## config.mk

```make
export PLATFORM = ihp-sg13g2
export DESIGN_NAME = trg_mon_scan
export DESIGN_NICKNAME = d
export VERILOG_FILES = /design/src/rtl/trg_mon_pkg.sv /design/src/rtl/trg_mon_scan.sv
export SDC_FILE = /design/constraint.sdc
export NUM_CORES = 1
export LEC_CHECK = 0
export ABC_CLOCK_PERIOD_IN_PS = 1400
export BUFFER_PORTS_ARGS = -buffer_cell sg13g2_buf_2
export CORE_UTILIZATION = 50
export CTS_CLUSTER_SIZE = 4
export DETAILED_ROUTE_END_ITERATION = 16
export PLACE_DENSITY = 0.76
export SLEW_MARGIN = 20
export SYNTH_ARGS = -nofsm -noshare
export SYNTH_HDL_FRONTEND = slang
export SYNTH_SLANG_ARGS = --single-unit
```

## constraint.sdc

```tcl
create_clock -name clk_in -period 1.4 [get_ports clk_in]
set_input_delay 0.21 -clock clk_in [delete_from_list [all_inputs] [get_ports clk_in]]
set_output_delay 0.21 -clock clk_in [all_outputs]
set_load 0.1 [all_outputs]
```

## src/rtl/trg_mon_pkg.sv

```systemverilog
// trg_mon_pkg: state type and constants shared by the monitor scan block.
// The CKS state exists only when TRG_MON_CKSUM_EN is defined.
package trg_mon_pkg;

    localparam logic [15:0] PAT_5AA5       = 16'h5AA5;
    localparam logic [15:0] PAT_EB90       = 16'hEB90;

    localparam logic [7:0]  DEF_FIRST_ADDR = 8'h02;
    localparam logic [7:0]  DEF_LAST_ADDR  = 8'h22;
    localparam logic [15:0] DEF_FRAME_HDR  = PAT_EB90;

    typedef enum logic [2:0] {
        IDLE = 3'd0,
        HDR  = 3'd1,
        CNT  = 3'd2,
        RD   = 3'd3,
        CAP  = 3'd4,
        SEND = 3'd5,
`ifdef TRG_MON_CKSUM_EN
        CKS  = 3'd6,
`endif
        DONE = 3'd7
    } state_t;

endpackage

```

## src/rtl/trg_mon_scan.sv

```systemverilog
// trg_mon_scan: reads a monitor address range and streams it as a framed
// word sequence. Define TRG_MON_CKSUM_EN to append a 16-bit checksum word.
module trg_mon_scan
    import trg_mon_pkg::*;
#(
    parameter logic [7:0]  FIRST_ADDR = DEF_FIRST_ADDR,
    parameter logic [7:0]  LAST_ADDR  = DEF_LAST_ADDR,
    parameter logic [15:0] FRAME_HDR  = DEF_FRAME_HDR
) (
    input  logic        clk_in,
    input  logic        rst_in_N,
    input  logic        start_in,
    input  logic [15:0] mon_data_in,
    output logic        rd_out,
    output logic [7:0]  rd_addr_out,
    output logic [15:0] frame_data_out,
    output logic        frame_valid_out,
    input  logic        frame_ready_in,
    output logic        frame_sof_out,
    output logic        frame_eof_out,
    output logic        busy_out,
    output logic [15:0] frame_cnt_out
);

    state_t state;
    logic   xfer;
    logic   at_last;

`ifdef TRG_MON_CKSUM_EN
    logic [15:0] cksum;
`endif

    // A word moves only when the registered valid meets ready.
    assign xfer    = frame_valid_out & frame_ready_in;
    // rd_addr_out doubles as the scan address register.
    assign at_last = (rd_addr_out >= LAST_ADDR);

    // Frame sequencer; every output is a register loaded on state entry.
    always_ff @(posedge clk_in or negedge rst_in_N) begin
        if (!rst_in_N) begin
            state           <= IDLE;
            rd_out          <= 1'b0;
            rd_addr_out     <= 8'h00;
            frame_data_out  <= 16'h0000;
            frame_valid_out <= 1'b0;
            frame_sof_out   <= 1'b0;
            frame_eof_out   <= 1'b0;
            busy_out        <= 1'b0;
            frame_cnt_out   <= 16'h0000;
`ifdef TRG_MON_CKSUM_EN
            cksum           <= 16'h0000;
`endif
        end else begin
            case (state)
                IDLE: begin
                    if (start_in) begin
                        state           <= HDR;
                        busy_out        <= 1'b1;
                        frame_data_out  <= FRAME_HDR;
                        frame_valid_out <= 1'b1;
                        frame_sof_out   <= 1'b1;
                    end
                end
                HDR: begin
                    if (xfer) begin
                        state          <= CNT;
                        frame_data_out <= frame_cnt_out;
                        frame_sof_out  <= 1'b0;
                    end
                end
                CNT: begin
                    if (xfer) begin
                        state           <= RD;
                        frame_valid_out <= 1'b0;
                        rd_out          <= 1'b1;
                        rd_addr_out     <= FIRST_ADDR;
`ifdef TRG_MON_CKSUM_EN
                        cksum           <= frame_cnt_out;
`endif
                    end
                end
                RD: begin
                    rd_out <= 1'b0;
                    state  <= CAP;
                end
                CAP: begin
                    state           <= SEND;
                    frame_data_out  <= mon_data_in;
                    frame_valid_out <= 1'b1;
`ifdef TRG_MON_CKSUM_EN
                    frame_eof_out   <= 1'b0;
                    cksum           <= cksum + mon_data_in;
`else
                    frame_eof_out   <= at_last;
`endif
                end
                SEND: begin
                    if (xfer) begin
                        if (!at_last) begin
                            state           <= RD;
                            frame_valid_out <= 1'b0;
                            rd_out          <= 1'b1;
                            rd_addr_out     <= rd_addr_out + 8'd1;
                        end else begin
`ifdef TRG_MON_CKSUM_EN
                            state           <= CKS;
                            frame_data_out  <= cksum;
                            frame_valid_out <= 1'b1;
                            frame_eof_out   <= 1'b1;
`else
                            state           <= DONE;
                            frame_valid_out <= 1'b0;
                            frame_eof_out   <= 1'b0;
`endif
                        end
                    end
                end
`ifdef TRG_MON_CKSUM_EN
                CKS: begin
                    if (xfer) begin
                        state           <= DONE;
                        frame_valid_out <= 1'b0;
                        frame_eof_out   <= 1'b0;
                    end
                end
`endif
                DONE: begin
                    state         <= IDLE;
                    busy_out      <= 1'b0;
                    frame_cnt_out <= frame_cnt_out + 16'd1;
                end
                default: begin
                    state <= IDLE;
                end
            endcase
        end
    end

endmodule

```

==> impl_metrics.py <==
metrics = {
    "run_status": {
        "status": "complete, no violations",
    },
    "clock_tree": {
        "count_of_clock_tree_sinks": 48,
        "clk_latency_ns": 0.23,
        "clock_tree_from_tritoncts": "done",
        "ctsHoldBuffers": 0,
        "ctsHtreeMaxLevel": 3,
        "clk_pin_slew_worst_paths_ns": 0.05,
        "numCtsBuffers": 9,
        "clock_tree.buffer_depth": 2,
        "cts-root-buf": "buf_4",
    },
    "worst_setup_path": {
        "start_kind": "flop",
        "critical_path.max_fanout": 8,
        "worstPathArrival_ns": 1.39,
        "path_class": "reg2reg",
        "critical_path.endpoint_type": "flop",
        "crit_required_ns": 1.51,
    },
    "finish": {
        "seq_area_um2": 2360,
        "layout_commonest_cell": "buf_2",
        "layout_common_cells": "67 x buf_2, 42 x dfrbpq_1, 32 x buf_1, 31 x o21ai_1, 22 x nand2_1",
        "drive_gt1_share_pct": 25.2,
        "nets": 352,
        "num-fill-cells": 454,
        "area_of_the_multi_input_gates_um2": 1690,
        "syn_to_final_growth_pct": 19.7,
        "diodes": 0,
    },
    "sta": {
        "max-slew-margin-rel_pct": 85.4,
        "tightest_slew_ns": 0.367,
        "drv_fanout": 0,
        "timing.final.crit_period_ns": 1.28,
        "fin_worst_skew_ns": 0.00579,
        "setup_tns_ns": 0,
        "setup-violations-final": 0,
        "clock.fmax_mhz": 781,
        "final_max_slew_viols": 0,
        "hold_viol": 0,
        "grt_setup_unrepaired": "no",
        "min_period_over_period_pct": 91.5,
    },
    "grt": {
        "overflow": 0,
        "grt_pass1_vias": 2090,
        "initial_antenna_violation_count": 0,
        "grt_first_pass_wirelength_um": 12900,
        "grt_max_degree": 9,
        "grt_use_total_pct": 7.05,
    },
    "floorplanning": {
        "die_w_um": 127,
        "fp.dieH_um": 127,
        "i_o_pins": 65,
        "floorplan.initialDensity_pct": 51.3,
        "std_cell_rows": 24,
        "well_tap_cells": 0,
        "coreArea_um2": 8320,
        "die_area_um2": 16200,
    },
    "power": {
        "static-leakage-power_nw": 225,
        "peakVddDrop_mv": 6.57,
        "total_power_w": 0.00572,
        "cellPowerDensity_nw_per_um2": 1120,
    },
    "synthesis": {
        "dominant_cell_type_by_area_after_synthesis": "dfrbpq_1",
        "synthesized_area_divided_by_synthesized_cell_count_um2": 17.6,
        "ys_seq_elements": 48,
        "fraction_of_the_yosys_area_taken_by_sequential_cells_pct": 55.1,
        "netlist_instances": 243,
        "synth.net_count": 263,
        "synthDistinctLibCells": 27,
        "mappedNetlistArea_um2": 4270,
        "synthesis.yosys.warnings": 1,
        "synth_top_area_share_pct": 55.1,
        "ys_top_cells_by_area": "dfrbpq_1 55%, o21ai_1 6.6%, xnor2_1 4.4%",
    },
    "routing": {
        "routed_wl_um": 8280,
        "drt_drc_violations_left": 0,
        "wl_per_cell_um": 24.6,
        "drt-initial-drc-count": 141,
        "detailed_routing_iterations_pass_1": 4,
        "routed_via_density": 5.96,
        "drtAntennaViolNets": 0,
        "detailroute.via_count": 2007,
    },
    "placement": {
        "gpl_congestion": 0.467,
        "place.detailed.hpwl_um": 6610,
        "io_buffers": 64,
    },
    "flow_run": {
        "drv.max_cap_violation_count": 0,
    },
    "min_path": {
        "min_path_type": "in2reg",
    },
}
-- kinds of logic after synthesis --
family | synth area share [%]
AOI/OAI and AO/OA | 18.1
xor gates and xnor gates | 5.78
buffers and inverters | 5.32
DFF | 55.1
and+or+nand+nor | 15.7
-- synthesized netlist by cell type --
master     n
dfrbpq_1  48
a21oi_1   16
or2_1      4
nand2_1   22
and2_1     6
a22oi_1   16
nand4_1    6
nand3_1    7
nand3b_1   2
buf_4      1
nor4_1     2
buf_2      4
buf_1      8
nor3_1     7
a221oi_1   3
and4_1     1
and3_1     1
or3_1      1
nor2_1    11
buf_8      2
xor2_1     4
nor4_2     2
nor2b_1    2
xnor2_1   13
a21o_1    10
inv_1     13
o21ai_1   31
-- path summary, 6_finish.rpt --
kind | start | end | slack, ns | depth (start not counted)
max in group asynchronous | rst_in_N | frame_data_out[10] | 0.80 | 3
worst max register to register | state[1] | frame_cnt_out[15] | 0.12 | 4
min in group asynchronous | rst_in_N | rd_addr_out[0] | 0.23 | 1
worst min-delay path | mon_data_in[3] | frame_data_out[3] | 0.20 | 3
worst min register to register | frame_data_out[10] | frame_data_out[10] | 0.29 | 2
worst max-delay path | state[1] | frame_cnt_out[15] | 0.12 | 4
-- layer usage --
metal	track usage [%]	wire length, um	vias to the layer above
Metal5	0	0	-
Metal2	17.3	4240	901
Metal4	0	126	0
Metal3	11.6	3910	27
Metal1	-	-	1079
-- worst max-delay path: stages, from the launching register on --
cell and delay (ns):
dfrbpq_1 0.26, nand4_1 0.36, nor4_2 0.30, nand3_1 0.14, xnor2_1 0.10
-- timing repair --
action	in CTS	in global routing
setup endpoints to repair	0	1
gates resized for setup	0	0
setup buffers	0	2
-- sequential cells by signal, summed over array words and instances (netlist names) --
name             cells
frame_data_out      16
state                3
frame_eof_out        1
frame_cnt_out       16
rd_addr_out          8
frame_valid_out      1
busy_out             1
rd_out               1
frame_sof_out        1
-- layout make-up --
| type | instances | share of cell area [%] |
|---|---|---|
| repair buffers | 93 | 15.7 |
| flip-flops and latches | 48 | 46.3 |
| clock buffers | 16 | 3.55 |
| inverters | 13 | 1.39 |
| multi-input cells | 167 | 33.1 |
-- where the power goes --
group / internal, W / switching [W] / total (W)
logic: 0.000607 / 0.00188 / 0.00249
clock network: 0.000293 / 0.000300 / 0.000593
registers: 0.00241 / 0.000223 / 0.00263
-- stage by stage --
stage          cell area [um2]  hold slack (ns)  util, %  worst slack, ns  std cells
2_1_floorplan             4280            0.307        -           0.0612        243
3_5_place_dp              4900            0.277     59.0            0.137        319
3_3_place_gp              4900            0.273     59.0            0.171        319
4_1_cts                   5090            0.185     61.1            0.122        335
5_1_grt                   5110            0.184     61.4          0.00902        337
6_report                  5110            0.198     61.4            0.119        337
Power figures use the tool's default switching activity.
